The PDK used here is IHP SG13G2 with a modified .lib file: the timing, capacitance and power values were changed, while the .lef, .gds and wire RC files are unchanged. All results below are for the modified .lib, and differ from what the original PDK gives.

[config.mk]
export PLATFORM = ihp-sg13g2
export DESIGN_NAME = csr_arb
export DESIGN_NICKNAME = d
export VERILOG_FILES = /design/src/rtl/csr_arb.sv
export SDC_FILE = /design/constraint.sdc
export NUM_CORES = 1
export LEC_CHECK = 0
export ABC_AREA = 0
export BUFFER_PORTS_ARGS = -buffer_cell sg13g2_buf_2
export CAP_MARGIN = 40
export CORE_ASPECT_RATIO = 0.75
export CORE_MARGIN = 20
export CORE_UTILIZATION = 43
export CTS_BUF_LIST = sg13g2_buf_16
export DETAILED_ROUTE_END_ITERATION = 6
export HOLD_SLACK_MARGIN = 0.08
export LIB_FILES = /design/modified/sg13g2_stdcell_typ_1p20V_25C.lib
export PLACE_DENSITY = 0.89
export SLEW_MARGIN = 10
export SYNTH_ARGS = -nofsm -noshare
export SYNTH_HDL_FRONTEND = slang
export SYNTH_SLANG_ARGS = --single-unit
[constraint.sdc]
create_clock -name clk -period 1.51 [get_ports clk]
set_clock_uncertainty 0.15 [all_clocks]
set_input_delay 0.302 -clock clk [delete_from_list [all_inputs] [get_ports clk]]
set_output_delay 0.302 -clock clk [all_outputs]
set_load 0.01 [all_outputs]
[src/rtl/csr_arb.sv]
// csr_arb: round-robin arbiter placing N_REQ single-transaction requesters
// onto one CSR slave port (addr/be/wr_data/wr_en/rd_data).
//
// Ports
//   clk, rst_n      : clock; synchronous active-low reset
//   req_i           : per-requester level request
//   req_we_i        : per-requester 1 = write, 0 = read
//   req_addr_i      : flattened addresses, requester k at [k*A_WIDTH +: A_WIDTH]
//   req_be_i        : flattened byte enables
//   req_wr_data_i   : flattened write data
//   ack_o           : one-cycle completion pulse, at most one bit set
//   rd_data_o       : captured read data, valid in a read-ack cycle
//   csr_addr_o, csr_be_o, csr_wr_data_o, csr_wr_en_o : CSR master outputs
//   csr_rd_data_i   : CSR read data, valid RD_LATENCY cycles after address
//   dbg_state       : current FSM state (IDLE=0, WR=1, RD=2, RACK=3)
//
// Handshake: requester k raises req_i[k] with stable attributes and holds them
// until it sees ack_o[k]; req_i[k] still high in the cycle after the ack is a
// new transaction. A grant is never revoked, so ack follows even if req_i drops.
module csr_arb #(
  parameter int N_REQ      = 4,
  parameter int A_WIDTH    = 10,
  parameter int D_WIDTH    = 16,
  parameter int BE_WIDTH   = 2,
  parameter int RD_LATENCY = 2
) (
  input  logic                   clk,
  input  logic                   rst_n,
  input  logic [N_REQ-1:0]       req_i,
  input  logic [N_REQ-1:0]       req_we_i,
  input  logic [N_REQ*A_WIDTH-1:0]  req_addr_i,
  input  logic [N_REQ*BE_WIDTH-1:0] req_be_i,
  input  logic [N_REQ*D_WIDTH-1:0]  req_wr_data_i,
  output logic [N_REQ-1:0]       ack_o,
  output logic [D_WIDTH-1:0]     rd_data_o,
  output logic [A_WIDTH-1:0]     csr_addr_o,
  output logic [BE_WIDTH-1:0]    csr_be_o,
  output logic [D_WIDTH-1:0]     csr_wr_data_o,
  output logic                   csr_wr_en_o,
  input  logic [D_WIDTH-1:0]     csr_rd_data_i,
  output logic [1:0]             dbg_state
);

  localparam int GW = $clog2(N_REQ);
  localparam int CW = 3;

  typedef enum logic [1:0] {
    IDLE = 2'd0,
    WR   = 2'd1,
    RD   = 2'd2,
    RACK = 2'd3
  } state_t;

  state_t          state, state_nxt;
  logic [GW-1:0]   last_grant;   // also identifies the in-flight requester
  logic [GW-1:0]   pick;
  logic [GW-1:0]   cand;
  logic            found;
  logic [CW-1:0]   cnt;
  logic            rd_done;

  assign dbg_state = state;
  assign rd_done   = (cnt == CW'(RD_LATENCY - 1));

  // Search starts one past the previous winner, so last_grant = N_REQ-1
  // after reset makes requester 0 the first candidate.
  always_comb begin
    found = 1'b0;
    pick  = last_grant;
    cand  = last_grant;
    for (int i = 1; i <= N_REQ; i++) begin
      cand = GW'((int'(last_grant) + i) % N_REQ);
      if (!found && req_i[cand]) begin
        found = 1'b1;
        pick  = cand;
      end
    end
  end

  always_comb begin
    state_nxt   = state;
    ack_o       = '0;
    csr_wr_en_o = 1'b0;
    case (state)
      IDLE: if (found) state_nxt = req_we_i[pick] ? WR : RD;
      WR: begin
        csr_wr_en_o = 1'b1;
        ack_o       = N_REQ'(1) << last_grant;
        state_nxt   = IDLE;
      end
      RD: if (rd_done) state_nxt = RACK;
      RACK: begin
        ack_o     = N_REQ'(1) << last_grant;
        state_nxt = IDLE;
      end
      default: state_nxt = IDLE;
    endcase
  end

  always_ff @(posedge clk) begin
    if (!rst_n) begin
      state <= IDLE;
    end else begin
      state <= state_nxt;
    end
  end

  // Attributes are captured only at grant, so the CSR address and byte
  // enables stay stable through the whole transaction, ack cycle included.
  always_ff @(posedge clk) begin
    if (!rst_n) begin
      last_grant    <= GW'(N_REQ - 1);
      csr_addr_o    <= '0;
      csr_be_o      <= '0;
      csr_wr_data_o <= '0;
      rd_data_o     <= '0;
      cnt           <= '0;
    end else begin
      case (state)
        IDLE: begin
          if (found) begin
            last_grant    <= pick;
            csr_addr_o    <= req_addr_i[int'(pick)*A_WIDTH +: A_WIDTH];
            csr_be_o      <= req_be_i[int'(pick)*BE_WIDTH +: BE_WIDTH];
            csr_wr_data_o <= req_wr_data_i[int'(pick)*D_WIDTH +: D_WIDTH];
            cnt           <= '0;
          end
        end
        RD: begin
          if (rd_done) begin
            rd_data_o <= csr_rd_data_i;
          end else begin
            cnt <= cnt + CW'(1);
          end
        end
        default: ;
      endcase
    end
  end

endmodule

[ihp-sg13g2_excerpts/config.mk]
# Excerpt of ihp-sg13g2/config.mk
# The design's config.mk overrides what is set with ?=.
export DONT_USE_CELLS += \
sg13g2_lgcp_1 \
sg13g2_sighold \
sg13g2_slgcp_1 \
sg13g2_dfrbp_2
export CORE_MARGIN ?= 17.5
export PLACE_DENSITY ?= 0.65
export MIN_ROUTING_LAYER    ?= Metal2
export MAX_ROUTING_LAYER    ?= Metal5
[ihp-sg13g2_excerpts/tech.lef]
# Excerpt of ihp-sg13g2/lef/sg13g2_tech.lef
LAYER Metal2
  TYPE ROUTING ;
  DIRECTION VERTICAL ;
  PITCH 0.48 ;
  WIDTH 0.20 ;
END Metal2
LAYER Metal3
  TYPE ROUTING ;
  DIRECTION HORIZONTAL ;
  PITCH 0.42 ;
  WIDTH 0.20 ;
END Metal3
LAYER Metal4
  TYPE ROUTING ;
  DIRECTION VERTICAL ;
  PITCH 0.48 ;
  WIDTH 0.20 ;
END Metal4
LAYER Metal5
  TYPE ROUTING ;
  DIRECTION HORIZONTAL ;
  PITCH 0.42 ;
  WIDTH 0.20 ;
END Metal5
# Excerpt of ihp-sg13g2/lef/sg13g2_stdcell.lef
SITE CoreSite
  CLASS CORE ;
  SIZE 0.48 BY 3.78 ;
END CoreSite
[ihp-sg13g2_excerpts/setRC.tcl]
# Excerpt of ihp-sg13g2/setRC.tcl
# kohm/um and pF/um, for estimates until the routed wires are extracted.
set_layer_rc -layer Metal2 -resistance 2.53519E-03 -capacitance 1.69121E-04
set_layer_rc -layer Metal3 -resistance 1.54329E-03 -capacitance 1.82832E-04
set_layer_rc -layer Metal4 -resistance 6.31424E-04 -capacitance 1.66454E-04
set_layer_rc -layer Metal5 -resistance 6.84051E-04 -capacitance 8.57431E-05
set_wire_rc -signal -resistance 2.07259E-03 -capacitance 1.73072E-04
set_wire_rc -clock -resistance 2.48603E-03 -capacitance 1.44812E-04
[ihp-sg13g2_excerpts/modified/cells.lib]
/* Modified .lib (not the original IHP SG13G2 values) */
/* Excerpt of the modified library that the flow read. It holds, for a selection of cell families,
   the type with the most total area after synthesis of run 1. Some cells of the worst setup path
   after layout of run 1 are included. Delay tables are given for some arcs of that path, cut to the
   rows and columns near its slews and loads. Where several tables fit an arc's edges, the slowest
   sets its delay; tables that set no delay on this path are left out. Further tables are examples,
   with their first few index points only. Other cells, attributes and tables are omitted. */
/* /design/modified/sg13g2_stdcell_typ_1p20V_25C.lib (modified) */
library (sg13g2_stdcell_typ_1p20V_25C) {
  delay_model : table_lookup;
  capacitive_load_unit (1,pf);
  leakage_power_unit : "1pW";
  time_unit : "1ns";
  voltage_unit : "1V";
  nom_voltage : 1.2;
  power_lut_template (POWER_7x7ds1) {
    variable_1 : input_transition_time;
    variable_2 : total_output_net_capacitance;
  }
  lu_table_template (TIMING_DELAY_7x7ds1) {
    variable_1 : input_net_transition;
    variable_2 : total_output_net_capacitance;
  }
  power_lut_template (passive_POWER_7x1ds1) {
    variable_1 : input_transition_time;
  }
  cell (sg13g2_a21o_1) {
    area : 12.7008;
    pin (X) {
      direction : "output";
      function : "((A1*A2)+B1)";
      timing () {
        related_pin : "A2";
        timing_sense : positive_unate;
        timing_type : combinational;
        when : "!B1";
        cell_fall (TIMING_DELAY_7x7ds1) {
          index_1 ("0.0186, 0.0966");
          index_2 ("0.001, 0.0234");
          values ( \
            "0.0854701, 0.140278", \
            "0.112033, 0.167401" \
          );
        }
      }
    }
    pin (A1) {
      direction : "input";
      capacitance : 0.00279911;
    }
    pin (A2) {
      direction : "input";
      capacitance : 0.00289156;
    }
    pin (B1) {
      direction : "input";
      capacitance : 0.00271058;
    }
  }
  cell (sg13g2_a21oi_1) {
    area : 9.072;
    cell_leakage_power : 65.2519;
    pin (Y) {
      direction : "output";
      function : "!((A1*A2)+B1)";
    }
    pin (A1) {
      direction : "input";
      capacitance : 0.00310434;
    }
    pin (A2) {
      direction : "input";
      capacitance : 0.00314097;
    }
    pin (B1) {
      direction : "input";
      capacitance : 0.00296464;
    }
  }
  cell (sg13g2_and2_1) {
    area : 9.072;
    cell_leakage_power : 86.6943;
    pin (X) {
      direction : "output";
      function : "(A*B)";
      timing () {
        related_pin : "A";
        timing_sense : positive_unate;
        timing_type : combinational;
        cell_rise (TIMING_DELAY_7x7ds1) {
          index_1 ("0.0186, 0.0966, 0.174");
          index_2 ("0.001, 0.0234");
          values ( \
            "0.0490601, 0.0999607", \
            "0.0728805, 0.124501", \
            "0.0885121, 0.140744" \
          );
        }
      }
    }
    pin (A) {
      direction : "input";
      capacitance : 0.00292394;
    }
    pin (B) {
      direction : "input";
      capacitance : 0.00291654;
    }
  }
  cell (sg13g2_buf_16) {
    area : 45.36;
    pin (X) {
      direction : "output";
      function : "A";
      timing () {
        related_pin : "A";
        timing_sense : positive_unate;
        timing_type : combinational;
        cell_fall (TIMING_DELAY_7x7ds1) {
          index_1 ("0.0186, 0.0966");
          index_2 ("0.001, 0.3744");
          values ( \
            "0.0694352, 0.142516", \
            "0.110173, 0.184677" \
          );
        }
      }
    }
    pin (A) {
      direction : "input";
      capacitance : 0.0170499;
    }
  }
  cell (sg13g2_buf_8) {
    area : 23.5872;
    cell_leakage_power : 852.009;
    pin (X) {
      direction : "output";
      function : "A";
      timing () {
        related_pin : "A";
        timing_sense : positive_unate;
        timing_type : combinational;
        cell_rise (TIMING_DELAY_7x7ds1) {
          index_1 ("0.0966, 0.174, 0.3294");
          index_2 ("0.001, 0.1872");
          values ( \
            "0.103046, 0.184465", \
            "0.130104, 0.213682", \
            "0.169228, 0.257716" \
          );
        }
      }
    }
    pin (A) {
      direction : "input";
      capacitance : 0.00856578;
    }
  }
  cell (sg13g2_dfrbpq_1) {
    area : 48.9888;
    cell_leakage_power : 423.728;
    pin (Q) {
      direction : "output";
      function : "IQ";
      timing () {
        related_pin : "CLK";
        timing_sense : non_unate;
        timing_type : rising_edge;
        cell_rise (TIMING_DELAY_7x7ds1) {
          index_1 ("0.0186, 0.0966");
          index_2 ("0.001, 0.0234");
          values ( \
            "0.142244, 0.201616", \
            "0.176434, 0.236329" \
          );
        }
      }
    }
    pin (CLK) {
      direction : "input";
      capacitance : 0.00318513;
      internal_power () {
        rise_power (passive_POWER_7x1ds1) {
          index_1 ("0.0186, 0.0966, 0.174");
          values ( \
            "0.0101631, 0.00980766, 0.00983195" \
          );
        }
      }
    }
    pin (D) {
      direction : "input";
      capacitance : 0.00163256;
    }
    pin (RESET_B) {
      direction : "input";
      capacitance : 0.00584966;
    }
    ff (IQ,IQN) {
      clear : "RESET_B'";
      clocked_on : "CLK";
      next_state : "D";
    }
  }
  cell (sg13g2_inv_1) {
    area : 5.4432;
    cell_leakage_power : 73.0837;
    pin (Y) {
      direction : "output";
      function : "!(A)";
      timing () {
        related_pin : "A";
        timing_sense : negative_unate;
        timing_type : combinational;
        cell_rise (TIMING_DELAY_7x7ds1) {
          index_1 ("0.0186, 0.0966");
          index_2 ("0.001, 0.0234");
          values ( \
            "0.0191252, 0.0789541", \
            "0.0370451, 0.118462" \
          );
        }
      }
    }
    pin (A) {
      direction : "input";
      capacitance : 0.0041578;
    }
  }
  cell (sg13g2_mux4_1) {
    area : 38.1024;
    cell_leakage_power : 595.168;
    pin (X) {
      direction : "output";
      function : "(A0*(!S0*!S1))+(A1*(S0*!S1))+(A2*(!S0*S1))+(A3*(S0*S1))";
      timing () {
        related_pin : "S0";
        timing_sense : negative_unate;
        timing_type : combinational;
        when : "(A2 * !A3 * S1)";
        cell_fall (TIMING_DELAY_7x7ds1) {
          index_1 ("0.0186, 0.0966, 0.174");
          index_2 ("0.001, 0.0234, 0.039");
          values ( \
            "0.196783, 0.278537, 0.319165", \
            "0.236772, 0.318383, 0.359121", \
            "0.262282, 0.343804, 0.384099" \
          );
        }
      }
      internal_power () {
        related_pin : "S1";
        rise_power (POWER_7x7ds1) {
          index_1 ("0.0186, 0.0966, 0.174");
          index_2 ("0.001, 0.0234, 0.039");
          values ( \
            "0.00513116, 0.00533761, 0.00536915", \
            "0.00533361, 0.00558367, 0.00560009", \
            "0.00552126, 0.00571038, 0.00576006" \
          );
        }
      }
    }
    pin (A0) {
      direction : "input";
      capacitance : 0.0040623;
    }
    pin (A1) {
      direction : "input";
      capacitance : 0.00402922;
    }
    pin (A2) {
      direction : "input";
      capacitance : 0.00406033;
    }
    pin (A3) {
      direction : "input";
      capacitance : 0.0041505;
    }
    pin (S0) {
      direction : "input";
      capacitance : 0.0120432;
    }
    pin (S1) {
      direction : "input";
      capacitance : 0.00732635;
    }
  }
  cell (sg13g2_nand2_1) {
    area : 7.2576;
    cell_leakage_power : 70.6837;
    pin (Y) {
      direction : "output";
      function : "!(A*B)";
      timing () {
        related_pin : "A";
        timing_sense : negative_unate;
        timing_type : combinational;
        cell_rise (TIMING_DELAY_7x7ds1) {
          index_1 ("0.0186, 0.0966, 0.174");
          index_2 ("0.001, 0.0234");
          values ( \
            "0.0159026, 0.0608022", \
            "0.0305939, 0.0906591", \
            "0.0379255, 0.114316" \
          );
        }
      }
      internal_power () {
        related_pin : "B";
        rise_power (POWER_7x7ds1) {
          index_1 ("0.0186, 0.0966");
          index_2 ("0.001, 0.0234, 0.039");
          values ( \
            "0.00118925, 0.0012792, 0.00126416", \
            "0.00109625, 0.00119621, 0.00119938" \
          );
        }
      }
    }
    pin (A) {
      direction : "input";
      capacitance : 0.00401144;
    }
    pin (B) {
      direction : "input";
      capacitance : 0.00413959;
    }
  }
  cell (sg13g2_nor3_1) {
    area : 9.072;
    cell_leakage_power : 73.2148;
    pin (Y) {
      direction : "output";
      function : "!(A+B+C)";
      timing () {
        related_pin : "A";
        timing_sense : negative_unate;
        timing_type : combinational;
        cell_rise (TIMING_DELAY_7x7ds1) {
          index_1 ("0.0186, 0.0966");
          index_2 ("0.001, 0.0234, 0.039");
          values ( \
            "0.0852109, 0.305918, 0.457478", \
            "0.113597, 0.336312, 0.488347" \
          );
        }
      }
    }
    pin (A) {
      direction : "input";
      capacitance : 0.00409493;
    }
    pin (B) {
      direction : "input";
      capacitance : 0.00411027;
    }
    pin (C) {
      direction : "input";
      capacitance : 0.00394231;
    }
  }
  cell (sg13g2_o21ai_1) {
    area : 9.072;
    cell_leakage_power : 75.984;
    pin (Y) {
      direction : "output";
      function : "!((A1+A2)*B1)";
      timing () {
        related_pin : "A1";
        timing_sense : negative_unate;
        timing_type : combinational;
        cell_rise (TIMING_DELAY_7x7ds1) {
          index_1 ("0.0186, 0.0966");
          index_2 ("0.001, 0.0234");
          values ( \
            "0.0768677, 0.257171", \
            "0.109651, 0.294437" \
          );
        }
      }
      timing () {
        related_pin : "B1";
        timing_sense : negative_unate;
        timing_type : combinational;
        when : "(!A1 * A2)";
        cell_fall (TIMING_DELAY_7x7ds1) {
          index_1 ("0.0966, 0.174, 0.3294");
          index_2 ("0.001, 0.0234");
          values ( \
            "0.0590165, 0.189641", \
            "0.07171, 0.228457", \
            "0.0879503, 0.288312" \
          );
        }
      }
    }
    pin (A1) {
      direction : "input";
      capacitance : 0.00441673;
    }
    pin (A2) {
      direction : "input";
      capacitance : 0.00437619;
    }
    pin (B1) {
      direction : "input";
      capacitance : 0.00420462;
    }
  }
  cell (sg13g2_or3_1) {
    area : 12.7008;
    cell_leakage_power : 107.292;
    pin (X) {
      direction : "output";
      function : "(A+B+C)";
      timing () {
        related_pin : "A";
        timing_sense : positive_unate;
        timing_type : combinational;
        cell_rise (TIMING_DELAY_7x7ds1) {
          index_1 ("0.0186, 0.0966");
          index_2 ("0.001, 0.0234");
          values ( \
            "0.040025, 0.0819621", \
            "0.065374, 0.107556" \
          );
        }
      }
    }
    pin (A) {
      direction : "input";
      capacitance : 0.00277583;
    }
    pin (B) {
      direction : "input";
      capacitance : 0.00270456;
    }
    pin (C) {
      direction : "input";
      capacitance : 0.0025713;
    }
  }
  cell (sg13g2_tiehi) {
    area : 7.2576;
    cell_leakage_power : 63.292;
    pin (L_HI) {
      direction : "output";
      function : "1";
    }
  }
}
# results with the modified .lib
== Yosys cells after proc, flatten, opt, wreduce, memory -nomap -nowiden ==
Index checks and enable logic that the tools add are counted.

* Output and inout bits: 51
* Bits in registers: 51
* Logic and storage cells: 69
* Input port bits: 138

* Magnitude comparators: 5
* Shift operators: 4
* $mul: 1
* Reduce and logical (&&, ||, !) cells: 13
* Equality and inequality tests: 7
* Muxes and demuxes: 27
* $add $sub $neg: 5

{| class="wikitable"
|+ Operator list
! operator !! number
|-
| indexed part select 64 x 7 -> 16 bit || 1
|-
| indexed part select 40 x 7 -> 10 bit || 1
|-
| less-than comparator 2 x 3 -> 1 bit (second input constant) || 5
|-
| two-way mux 2 bit || 7
|-
| binary-select mux 1 bit (select 2 bit) || 5
|-
| two-way mux 1 bit || 10
|-
| indexed part select 8 x 4 -> 2 bit || 1
|-
| two-way mux 3 bit || 2
|-
| inequality test 2 bit (second input constant) || 3
|-
| case mux 2 bit (3 select lines) || 1
|-
| case mux 3 bit (2 select lines) || 1
|-
| AND reduction 2 bit || 3
|-
| multiplier 2 x 3 -> 5 bit (second input constant) || 1
|-
| adder 2 x 1 -> 2 bit (second input constant) || 2
|-
| adder 2 bit (second input constant) || 2
|-
| == test 2 bit (second input constant) || 2
|-
| two-way mux 4 bit || 1
|-
| << shifter 1 x 2 -> 4 bit (first input constant) || 1
|-
| adder 3 x 1 -> 3 bit (second input constant) || 1
|-
| == test 3 x 1 -> 1 bit (second input constant) || 1
|-
| logical AND 1 bit || 3
|-
| zero test 1 bit || 3
|-
| AND reduction 3 bit || 1
|-
| == test 2 x 1 -> 1 bit (second input constant) || 1
|-
| 3 further kinds || 3
|}

== Logic depth before layout (Yosys ltp) ==
Gate-level depths: netlist of run 1.

* Depth in word-level cells: 18
* Mapped depth: 10
* Depth with buffers taken out: 6

== Worst setup path after synthesis of run 1 ==
No wires, ideal clock.

* Kind: input to register
* Start: input port req_i[0]
* End: register state[1], in the netlist dbg_state[1]
* Stages: 7
* Library setup time: 112 ps
* Buffers on the path: 1
* Path slack: 42 ps
* Data required time: 1,248 ps
* Data arrival time: 1,206 ps
* Cell sequence: o21ai_1 -> o21ai_1 -> a221oi_1 -> buf_8 -> mux4_1 -> o21ai_1 -> nor2b_1

* Cells in the longest elaborated chain, start to end: 17
* Elaborated cells on any way between the ends: 29
* Those cells by class: 1 x eq/ne; 21 x mux; 7 x reduce/logical

{| class="wikitable"
|+ Ends and longest elaborated chain
! what !! RTL line !! text
|-
| start: declaration || 29 || <nowiki>input logic [N_REQ-1:0] req_i,</nowiki>
|-
| binary-select mux 1 bit (select 2 bit) || 73 || <nowiki>if (!found && req_i[cand]) begin</nowiki>
|-
| two-way mux 1 bit (implied by the code) || 73 ||
|-
| two-way mux 1 bit || 73 ||
|-
| zero test 1 bit || 73 ||
|-
| logical AND 1 bit || 73 ||
|-
| two-way mux 1 bit || 73 ||
|-
| zero test 1 bit || 73 ||
|-
| logical AND 1 bit || 73 ||
|-
| two-way mux 1 bit || 73 ||
|-
| zero test 1 bit || 73 ||
|-
| logical AND 1 bit || 73 ||
|-
| two-way mux 2 bit || 73 ||
|-
| binary-select mux 1 bit (select 2 bit) || 85 || <nowiki>IDLE: if (found) state_nxt = req_we_i[pick] ? WR : RD;</nowiki>
|-
| two-way mux 1 bit (implied by the code) || 85 ||
|-
| two-way mux 2 bit (2 in a row) || 85 ||
|-
| case mux 2 bit (3 select lines) || 84 || <nowiki>case (state)</nowiki>
|-
| end signal: assignment || 104 || <nowiki>state <= state_nxt;</nowiki>
|-
| end: declaration || 54 || <nowiki>state_t state, state_nxt;</nowiki>
|}

Parallel ways exist; a longest one is shown, timed or not. The select of a mux whose other input is x is not followed.
A chain may end at the register's enable or synchronous reset.

== Final worst setup path of run 1 ==
* Start: input port req_i[0]
* End: register state[0], in the netlist dbg_state[0]

The elaborated chain is that of the path after synthesis.

== The excerpt's cells in the synthesized netlist of run 1 ==
{| class="wikitable"
|+ Cells by type
! cell !! number !! total area (um^2)
|-
| dfrbpq_1 || 51 || 2,498.4
|-
| mux4_1 || 19 || 723.9
|-
| nand2_1 || 67 || 486.3
|-
| a21oi_1 || 30 || 272.2
|-
| buf_8 || 8 || 188.7
|-
| buf_16 || 3 || 136.1
|-
| nor3_1 || 7 || 63.5
|-
| o21ai_1 || 6 || 54.4
|-
| inv_1 || 6 || 32.7
|-
| a21o_1 || 2 || 25.4
|-
| or3_1 || 1 || 12.7
|-
| and2_1 || 1 || 9.1
|-
| tiehi || 1 || 7.3
|-
| types not in the excerpt (15) || 101 || 1,149.9
|-
| total || 303 || 5,660.5
|}

== Worst setup path after layout of run 1, arc by arc ==
Loads are pin plus wire capacitance. Wire resistance can move a delay away from a plain table lookup.

* Kind: input to register
* Input arrival: 0.3020 ns

{| class="wikitable"
|+ Arcs
! cell !! timing arc !! edges !! wire delay to the input (ns) !! slew at the input (ns) !! fanout !! load (pF) !! cell delay (ns) !! arrival at the output (ns)
|-
| buf_16 || A->X || fall->fall || 0.0003 || 0.0006 || 3 || 0.0146 || 0.0627 || 0.3650
|-
| o21ai_1 || A1->Y || fall->rise || 0.0001 || 0.0200 || 1 || 0.0106 || 0.1548 || 0.5198
|-
| o21ai_1 || B1->Y || rise->fall || 0.0002 || 0.1550 || 1 || 0.0080 || 0.1153 || 0.6353
|-
| a221oi_1 || B1->Y || fall->rise || 0.0001 || 0.0893 || 1 || 0.0116 || 0.1833 || 0.8187
|-
| buf_8 || A->X || rise->rise || 0.0002 || 0.1747 || 5 || 0.0652 || 0.1582 || 0.9771
|-
| mux4_1 || S0->X || rise->fall || 0.0018 || 0.0548 || 2 || 0.0105 || 0.2500 || 1.2289
|-
| buf_1 || A->X || fall->fall || 0.0001 || 0.0607 || 1 || 0.0037 || 0.0848 || 1.3138
|-
| buf_1 || A->X || fall->fall || 0.0000 || 0.0252 || 1 || 0.0061 || 0.0748 || 1.3886
|-
| a21o_1 || A2->X || fall->fall || 0.0001 || 0.0311 || 1 || 0.0040 || 0.0970 || 1.4856
|}

* Data arrival time: 1.4857 ns
* Data required time: 1.4375 ns
* Path slack: -0.0482 ns

# results with the modified .lib
==> out/metrics.csv, run 1 <==
stage,metric,value,unit
worst_setup_path,path_class,in2reg,
run_status,failed_checks,negative setup slack,
worst_setup_path,endpoint,dbg_state[0],
layout,multi_input_area,2670,um^2
timing,drv_fanout,0,
clock_tree,cts_tree,built,
worst_setup_path,rr_endpoint,dbg_state[0],
worst_setup_path,crit_buf_inv,4,
routing,wl_per_cell,28.2,um
pwr,power_density,658,nW/um^2
floorplan,rows,25,
synthesis,yosysSeqAreaShare,44.1,%
worst_setup_path,r2r_start,last_grant[0],
worst_setup_path,r2r_slack,0,ns
timing,tightest_slew,0.229,ns
worst_setup_path,critPathMaxFanout,5,
worst_hold_path,hold_class,reg2reg,
global_routing,antenna_found_initial,0,
synthesis,yosysWarnings,1,
timing,rsz0062_at_grt,yes,
timing,maxSlewViolCount,0,
timing,setup_viol,3,
placed_design,place_inst,562,
timing,post-route-period-util,103,%
pwr,fin_total_pwr,5.59,mW
worst_setup_path,reg2regPathDepth,8,
synthesis,syn_inst,303,
pwr,peakVddDrop,9.47,mV
layout,syn_to_final_growth,49.9,%
worst_setup_path,crit_path_start_kind,primary input,
clock_tree,clock_latency,0.18,ns
synthesis,avgSynthCellArea,18.7,um^2
global_routing,grt_pass1_wl,24300,um
timing,setup_ws,-0.0482,ns
worst_setup_path,cp_num_cells,9,
layout,finalNonFillerCells,579,
synthesis,synth_area_leader_cell,dfrbpq_1,
floorplan,core,12500,um^2
routing,postRouteAntennaNets,0,
run_status,status,"complete, but fails checks",
worst_setup_path,cp.required,1.44,ns
layout,final_nets,714,
clock_tree,cts_root_buf,buf_16,
synthesis,synth.distinct_cells,28,
worst_setup_path,cp_top_family,compound AO/OA/AOI/OAI gates,
routing,dr.pass1.iters,4,
worst_setup_path,max_stage_delay,0.25,ns
clock_tree,clk_pin_slew,0.03,ns
timing,relSlewSlack,90.9,%
worst_setup_path,slowest_stage,mux4_1,
placed_design,portBuffers,188,
synthesis,synth_area_leaders,"dfrbpq_1 (44%), mux4_1 (13%), nand2_1 (8.6%)",
routing,finalWirelength,16300,um
layout,seqCellArea,2500,um^2
routing,drt-initial-drc-count,163,
layout,fin_area,8490,um^2
placed_design,place_hpwl,14000,um
routing,drc_errors,0,
floorplan,start_util,45.4,%
synthesis,synthFlopType,dfrbpq_1,
timing,hold_viol,0,
worst_setup_path,cp.arrival,1.49,ns
floorplan,io_pins,189,
placed_design,gp_congestion,0.626,
floorplan,dieWidth,172,um
worst_setup_path,cp-startpoint,req_i[0],
synthesis,synth_common_cells,"nand2_1 (67), dfrbpq_1 (51), a21oi_1 (30), mux2_1 (20), nand3_1 (20)",
timing,setup-tns-final,-0.0783,ns
global_routing,grt_overflow,0,
routing,dr_total_vias,3102,
timing,min_period,1.56,ns
floorplan,dieArea,24000,um^2
synthesis,syn-cell-area,5660,um^2
layout,nFillCells,612,
placed_design,dpl_cell_area,7910,um^2
synthesis,post-synth-top-count-cell,nand2_1,
layout,antenna_cells,0,
clock_tree,cts_buffers,9,
worst_setup_path,cp-end-kind,register,
routing,vias_per_cell,5.36,
global_routing,grt_use_total,9.14,%
layout,drive_gt1_share,39.6,%
clock_tree,clock_path_buffers,2,
clock_tree,cts-hold-fix-buffers,0,
floorplan,die_h,139,um
clock_tree,htreeDepth,3,
pwr,p_leak,346,nW
worst_setup_path,crit_path_cell_trace,"buf_16, o21ai_1, o21ai_1, a221oi_1, buf_8, mux4_1, buf_1, buf_1, a21o_1",
layout,utilization,68.0,%
timing,timing.fmax,0.642,GHz
global_routing,grt_pass1_vias,3305,
clock_tree,cts.sinks,51,
global_routing,grt_max_degree,9,
synthesis,synth-seq-cells,51,
floorplan,n_tap_cell,0,
synthesis,yosysTopAreaCellShare,44.1,%
job,drv_cap,0,
## worst min-delay path, stage by stage, from the launching register on
cell and delay, ns:
dfrbpq_1 0.16, nand3_1 0.03, nand2_1 0.03
## worst min path at each step
| stage | startpoint | endpoint | slack [ns] | depth (start not counted) |
|---|---|---|---|---|
| floorplan | csr_addr_o[2] | csr_addr_o[2] | 0.1 | 2 |
| global route | csr_rd_data_i[11] | rd_data_o[11] | 0.11 | 3 |
| global placement | csr_addr_o[2] | csr_addr_o[2] | 0.09 | 2 |
| finish | csr_addr_o[7] | csr_addr_o[7] | 0.1 | 2 |
| CTS | csr_wr_data_o[2] | csr_wr_data_o[2] | 0.10 | 2 |
| detailed placement | csr_wr_data_o[2] | csr_wr_data_o[2] | 0.09 | 2 |
## final cells by class
cell class | count | share of cell area (%)
Multi-Input combinational cell | 219 | 31.5
Sequential cell | 51 | 29.5
Timing Repair Buffer | 237 | 29.1
Clock buffer | 9 | 4.81
Tie cell | 51 | 4.36
Inverter | 7 | 0.470
Clock inverter | 5 | 0.321
## placed cells by master (no fill, tap or decap)
cell and instances:
or3_1 1, buf_8 12, nand2_1 67, nor2b_1 3, nor3_2 2, mux4_1 19, and2_2 1, buf_2 190
o21ai_1 6, dfrbpq_2 2, mux2_1 20, buf_4 2, nand3_1 20, a21o_1 2, nor4_2 1, tiehi 51
inv_2 1, a22oi_1 11, buf_16 14, a21oi_2 1, nor2_2 3, nor2_1 4, a221oi_1 2, buf_1 28
nor4_1 1, dfrbpq_1 49, nand2b_1 19, nor3_1 7, a21oi_1 29, inv_1 11
## cell families (layout without fill, tap and decap cells)
logic type | after synthesis | count (layout) | synth area share [%]
AO/OA/AOI/OAI | 51 | 51 | 8.84
other | 1 | 51 | 0.128
multiplexers | 39 | 39 | 19.2
AND/OR/NAND/NOR | 129 | 129 | 19.0
buffers and inverters | 32 | 258 | 8.69
flip-flops | 51 | 51 | 44.1
## repair_timing
item | CTS | global route
gates resized for setup | 7 | 6
cloned | 0 | 0
setup buffers | 2 | 1
setup endpoints to repair | 17 | 28
pin swaps | 4 | 6
## sequential cells by signal (all words and copies together) (netlist names)
name	cells
last_grant	2
dbg_state	2
csr_addr_o	10
csr_be_o	2
rd_data_o	16
csr_wr_data_o	16
cnt	3
## report_power, final
part	switching (mW)	internal, mW
combinational	1.06	1.05
sequential	0.150	2.09
clock	0.424	0.803
## stage by stage
| stage | setup slack [ns] | hold WS [ns] |
|---|---|---|
| 4_1_cts | 0.00227 | 0.101 |
| 6_report | -0.0482 | 0.0981 |
| 2_1_floorplan | 0.0422 | 0.100 |
| 5_1_grt | -0.130 | 0.110 |
| 3_5_place_dp | -0.220 | 0.0937 |
| 3_3_place_gp | -0.116 | 0.0879 |
## metal layers
metal | wire length, um | global-route usage, % | vias to the layer above | part of all wire (%)
Metal4 | 463 | 0 | 2 | 2.8
Metal1 | - | - | 1628 | -
Metal2 | 9620 | 24.7 | 1376 | 59
Metal5 | 9 | 0 | - | 0.055
Metal3 | 6210 | 13.0 | 96 | 38
Power figures use the tool's default switching activity.
==> inputs of run 2 (changes only) <==
- REMOVE_ABC_BUFFERS: not set -> 1
# results with the modified .lib
==> out/metrics.csv, run 2 (synthesized netlist as in run 1, its figures left out) <==
stage,metric,value,unit,change
worst_setup_path,crit_path_start_kind,primary input,,
clock_tree,clock_path_buffers,2,,unchanged
pwr,fin_total_pwr,5.68,mW,+1.7%
pwr,power_density,661,nW/um^2,+0.46%
worst_setup_path,cp.arrival,1.42,ns,-0.07 ns
timing,setup_viol,0,,-3
global_routing,grt_use_total,8.88,%,-0.25 points
layout,final_nets,721,,+0.98%
clock_tree,cts-hold-fix-buffers,0,,unchanged
routing,postRouteAntennaNets,0,,unchanged
worst_setup_path,cp-end-kind,register,,
clock_tree,cts_root_buf,buf_16,,
worst_setup_path,reg2regPathDepth,7,,-1
layout,final_common_cell,buf_2,,
routing,metal4WireLength,230,um,-50%
worst_setup_path,r2r_slack,0.04,ns,+0.04 ns
timing,maxSlewViolCount,0,,unchanged
floorplan,n_tap_cell,0,,unchanged
floorplan,rows,25,,unchanged
pwr,peakVddDrop,10.7,mV,+13%
global_routing,antenna_found_initial,0,,unchanged
routing,wl_metal2,9860,um,+2.5%
placed_design,dpl_cell_area,8010,um^2,+1.2%
floorplan,start_util,45.4,%,unchanged
routing,vias_per_cell,5.37,,+0.30%
worst_setup_path,critPathMaxFanout,4,,-1
layout,utilization,68.9,%,+0.84 points
timing,setup-tns-final,0,ns,+0.0783 ns
worst_setup_path,crit_path_cell_trace,"buf_16, o21ai_1, o21ai_1, a221oi_1, buf_2, mux4_1, o21ai_1, nor2b_1",,
routing,drc_errors,0,,unchanged
placed_design,pre_cts_slack,-0.196,ns,+0.0242 ns
timing,rsz0062_at_grt,yes,,
clock_tree,clk_pin_slew,0.03,ns,about the same
routing,dr.pass1.iters,4,,unchanged
placed_design,place_hpwl,14100,um,+0.43%
floorplan,core,12500,um^2,unchanged
clock_tree,htreeDepth,3,,unchanged
clock_tree,cts_buffers,9,,unchanged
routing,wl_per_cell,27.7,um,-1.5%
placed_design,portBuffers,188,,unchanged
timing,timing.fmax,0.663,GHz,+3.4%
timing,hold_viol,0,,unchanged
global_routing,grt_overflow,0,,unchanged
floorplan,dieArea,24000,um^2,unchanged
global_routing,grt_pass1_vias,3268,,-1.1%
worst_hold_path,hold_class,reg2reg,,
layout,antenna_cells,0,,unchanged
timing,tightest_slew,0.217,ns,-0.0127 ns
layout,top_regs,"csr_wr_data_o x16, rd_data_o x16, csr_addr_o x10",,
worst_setup_path,rr_endpoint,dbg_state[1],,
clock_tree,cts_tree,built,,
worst_setup_path,r2r_start,last_grant[0],,
global_routing,grt_max_degree,9,,unchanged
worst_hold_path,min_from,csr_addr_o[7],,
layout,drive_gt1_share,39.8,%,+0.21 points
worst_setup_path,max_stage_delay,0.26,ns,about the same
layout,final_cell_mix,"buf_2 (193), nand2_1 (67), tiehi (51), dfrbpq_1 (50), a21oi_1 (30)",,
global_routing,grt_pass1_wl,23800,um,-1.8%
floorplan,dieWidth,172,um,unchanged
layout,fin_area,8590,um^2,+1.2%
timing,drv_fanout,0,,unchanged
timing,min_period,1.51,ns,-0.0508 ns
run_status,status,"finished, final reports clean",,
worst_setup_path,path_class,in2reg,,
routing,drt-initial-drc-count,154,,-5.5%
worst_hold_path,min_to,csr_addr_o[7],,
floorplan,io_pins,189,,unchanged
job,drv_cap,0,,unchanged
worst_hold_path,whs_path_depth,2,,unchanged
timing,post-route-period-util,99.8,%,-3.4 points
clock_tree,cts.sinks,51,,unchanged
routing,finalWirelength,16200,um,-0.36%
timing,setup_ws,0.00259,ns,+0.0508 ns
clock_tree,clock_latency,0.18,ns,about the same
worst_setup_path,cp.required,1.42,ns,-0.02 ns
layout,nFillCells,604,,-1.3%
pwr,p_leak,342,nW,-1.1%
routing,wl_metal3,6160,um,-0.87%
floorplan,die_h,139,um,unchanged
worst_setup_path,slowest_stage,mux4_1,,
layout,syn_to_final_growth,51.8,%,
placed_design,gp_congestion,0.614,,-1.9%
timing,relSlewSlack,91.4,%,+0.50 points
routing,dr_total_vias,3149,,+1.5%
worst_setup_path,cpMostUsedCell,o21ai_1,,
## run 2: cell types whose count changed in the layout (fill, tap and decap cells not counted), sizes merged
cell / previous run / this run
buf: 246 / 253
## run 2: worst max-delay path by stage
stage	from	end	cells past startpoint
2_1_floorplan	req_i[0]	dbg_state[1]	6
3_3_place_gp	req_i[1]	csr_wr_data_o[1]	10
3_5_place_dp	req_i[1]	csr_wr_data_o[1]	10
4_1_cts	req_i[0]	dbg_state[1]	8
5_1_grt	req_i[1]	dbg_state[1]	8
6_report	req_i[1]	dbg_state[1]	8
## run 2: critical path: cells and delay by family
kind / cells / cell delay [ns]
buffers and inverters: 2 / 0.20
multiplexers: 1 / 0.26
AND/OR/NAND/NOR: 1 / 0.14
AO/OA/AOI/OAI: 4 / 0.51
## run 2: power by group
part	internal, mW	total, mW	switching [mW]
Combinational	1.13	2.21	1.09
Sequential	2.09	2.24	0.148
Clock	0.803	1.23	0.425
Total	4.02	5.68	1.66
## run 2: repair_timing
action	in CTS	in global routing
setup endpoints to repair	6	29
resized for setup	1	6
setup buffers	2	4
pin swaps	1	10
## run 2: final cells by class
cell class	instances	area, um^2	area share (%)
Multi-Input combinational cell	219	2670	31.0
Sequential cell	51	2500	29.1
Clock buffer	9	408	4.75
Clock inverter	5	27.2	0.317
Inverter	7	39.9	0.465
Tie cell	51	370	4.31
Timing Repair Buffer	244	2580	30.0
## run 2: metal layers
| layer | vias up | global-route usage (%) | part of all wire (%) |
|---|---|---|---|
| Metal1 | 1645 | - | - |
| Metal2 | 1452 | 24.0 | 61 |
| Metal3 | 52 | 12.7 | 38 |
| Metal4 | 0 | 0 | 1.4 |
| Metal5 | - | 0 | 0 |
## run 2: stage by stage
stage	instances	hold WS, ns
after floorplan	328	0.0991
after global placement	566	0.0874
after detailed placement	566	0.0967
after CTS	582	0.104
after global routing	586	0.111
final	586	0.103
==> inputs of run 3 (changes only) <==
- CORE_UTILIZATION: 43 -> 47
- PLACE_DENSITY: 0.89 -> 0.92
- clock period: 1.51 -> 1.65 ns (I/O delays scaled with it)
# results with the modified .lib
==> out/metrics.csv, run 3 (synthesized netlist as in run 1, its figures left out) <==
stage,metric,value,unit,change
run_status,status,"finished, final reports clean",,
worst_setup_path,max_stage_delay,0.24,ns,-0.02 ns
floorplan,start_util,49.4,%,+4.0 points
routing,dr.pass1.iters,4,,unchanged
pwr,peakVddDrop,17.5,mV,+64%
worst_hold_path,whs_path_depth,2,,unchanged
layout,final_nets,713,,-1.1%
layout,syn_to_final_growth,48.3,%,
routing,postRouteAntennaNets,0,,unchanged
floorplan,dieArea,22500,um^2,-6.3%
timing,timing.fmax,0.633,GHz,
global_routing,grt_max_degree,9,,unchanged
worst_setup_path,path_class,in2reg,,
worst_setup_path,r2r_start,last_grant[0],,
timing,post-route-period-util,95.8,%,
worst_hold_path,min_to,csr_wr_data_o[10],,
timing,setup_ws,0.0701,ns,+0.0675 ns
routing,drc_errors,0,,unchanged
clock_tree,cts_tree,built,,
placed_design,pre_cts_slack,-0.453,ns,-0.257 ns
layout,utilization,73.3,%,+4.4 points
worst_hold_path,min_from,csr_wr_data_o[10],,
worst_setup_path,critPathMaxFanout,6,,+2
global_routing,grt_use_total,9.49,%,+0.61 points
routing,drt-initial-drc-count,202,,+31%
floorplan,n_tap_cell,0,,unchanged
clock_tree,clk_pin_slew,0.03,ns,about the same
floorplan,io_pins,189,,unchanged
global_routing,grt_pass1_vias,3276,,+0.24%
timing,setup_viol,0,,unchanged
worst_setup_path,cp-end-kind,register,,
timing,tightest_slew,0.278,ns,+0.0615 ns
floorplan,core,11500,um^2,-8.2%
global_routing,antenna_found_initial,0,,unchanged
routing,dr_total_vias,3087,,-2.0%
layout,drive_gt1_share,40.3,%,+0.55 points
timing,min_period,1.58,ns,
global_routing,grt_overflow,0,,unchanged
clock_tree,cts-hold-fix-buffers,0,,unchanged
layout,final_common_cell,buf_2,,
worst_setup_path,crit_path_cell_trace,"buf_2, o21ai_1, o21ai_1, a221oi_1, buf_2, buf_1, buf_8, mux4_1, nand2_1, nand2_1",,
floorplan,rows,24,,-4.0%
timing,drv_fanout,0,,unchanged
worst_setup_path,reg2regPathDepth,9,,+2
placed_design,place_hpwl,14100,um,+0.58%
layout,final_cell_mix,"buf_2 (199), nand2_1 (67), tiehi (51), dfrbpq_1 (50), a21oi_1 (30)",,
clock_tree,htreeDepth,3,,unchanged
worst_setup_path,cp.arrival,1.50,ns,+0.08 ns
clock_tree,clock_path_buffers,2,,unchanged
pwr,power_density,609,nW/um^2,-7.9%
timing,hold_viol,0,,unchanged
worst_setup_path,r2r_slack,0.15,ns,+0.11 ns
routing,vias_per_cell,5.34,,-0.61%
job,drv_cap,0,,unchanged
routing,wl_per_cell,28.4,um,+2.3%
worst_setup_path,slowest_stage,mux4_1,,
routing,finalWirelength,16400,um,+0.86%
clock_tree,cts_root_buf,buf_16,,
placed_design,portBuffers,188,,unchanged
clock_tree,cts.sinks,51,,unchanged
timing,relSlewSlack,88.9,%,-2.5 points
worst_setup_path,rr_endpoint,csr_addr_o[6],,
worst_setup_path,cp.required,1.57,ns,+0.15 ns
clock_tree,cts_buffers,9,,unchanged
layout,top_regs,"csr_wr_data_o x16, rd_data_o x16, csr_addr_o x10",,
worst_setup_path,crit_path_start_kind,primary input,,
clock_tree,clock_latency,0.18,ns,about the same
global_routing,grt_pass1_wl,23800,um,-0.21%
pwr,p_leak,284,nW,-17%
timing,maxSlewViolCount,0,,unchanged
worst_hold_path,hold_class,reg2reg,,
layout,antenna_cells,0,,unchanged
floorplan,die_h,135,um,-3.1%
floorplan,dieWidth,167,um,-3.3%
placed_design,gp_congestion,0.621,,+1.2%
run 3: routing by layer:
metal	GRT usage (%)	part of all wire [%]	up-vias	wire length (um)
Metal1	-	-	1627	-
Metal2	27.3	60	1403	9910
Metal3	12.8	38	57	6160
Metal4	0	2.0	0	322
Metal5	0	0	-	0
run 3: what timing repair did:
| item | in CTS | in global routing |
|---|---|---|
| endpoints found under the hold margin | 0 | 0 |
| setup endpoints to repair | 8 | 21 |
| setup buffers | 5 | 2 |
| pin swaps | 1 | 3 |
| gates resized for setup | 3 | 6 |
run 3: how the worst max path moves through the flow:
stage / startpoint / to / cells past startpoint
after floorplan: req_i[0] / dbg_state[1] / 6
after global placement: req_i[0] / csr_addr_o[3] / 9
after detailed placement: req_i[1] / csr_be_o[1] / 12
after CTS: req_i[1] / dbg_state[1] / 14
after global routing: req_i[0] / csr_wr_data_o[15] / 10
final: req_i[1] / csr_addr_o[6] / 10
run 3: power breakdown:
| group | internal [mW] | switching, mW |
|---|---|---|
| Combinational | 0.954 | 0.982 |
| Clock | 0.735 | 0.386 |
| Sequential | 1.91 | 0.143 |
run 3: worst max-delay path: cells and delay by family:
kind,cells,cell delay [ns]
AND/OR/NAND/NOR,2,0.07
multiplexers,1,0.24
AO/OA/AOI/OAI,3,0.34
buffers and inverters,4,0.52
run 3: cell type report:
cell class / count / area [um^2]
clock buffer: 9 / 408
timing repair buffer: 236 / 2390
fill: 514 / 3060
sequential: 51 / 2500
multi-input combinational: 219 / 2660
inverter: 7 / 39.9
clock inverter: 5 / 27.2
tie: 51 / 370
run 3: stage by stage:
stage	cells	cell area, um^2	power [mW]	hold slack [ns]	setup TNS, ns
2_1_floorplan	328	5570	3.19	0.0991	-64.43
3_3_place_gp	560	7850	3.85	0.0878	-0.568
3_5_place_dp	561	7860	3.94	0.0982	-5.56
4_1_cts	580	8340	5.10	0.105	0
5_1_grt	578	8400	5.33	0.115	-0.140
6_report	578	8400	5.11	0.105	0
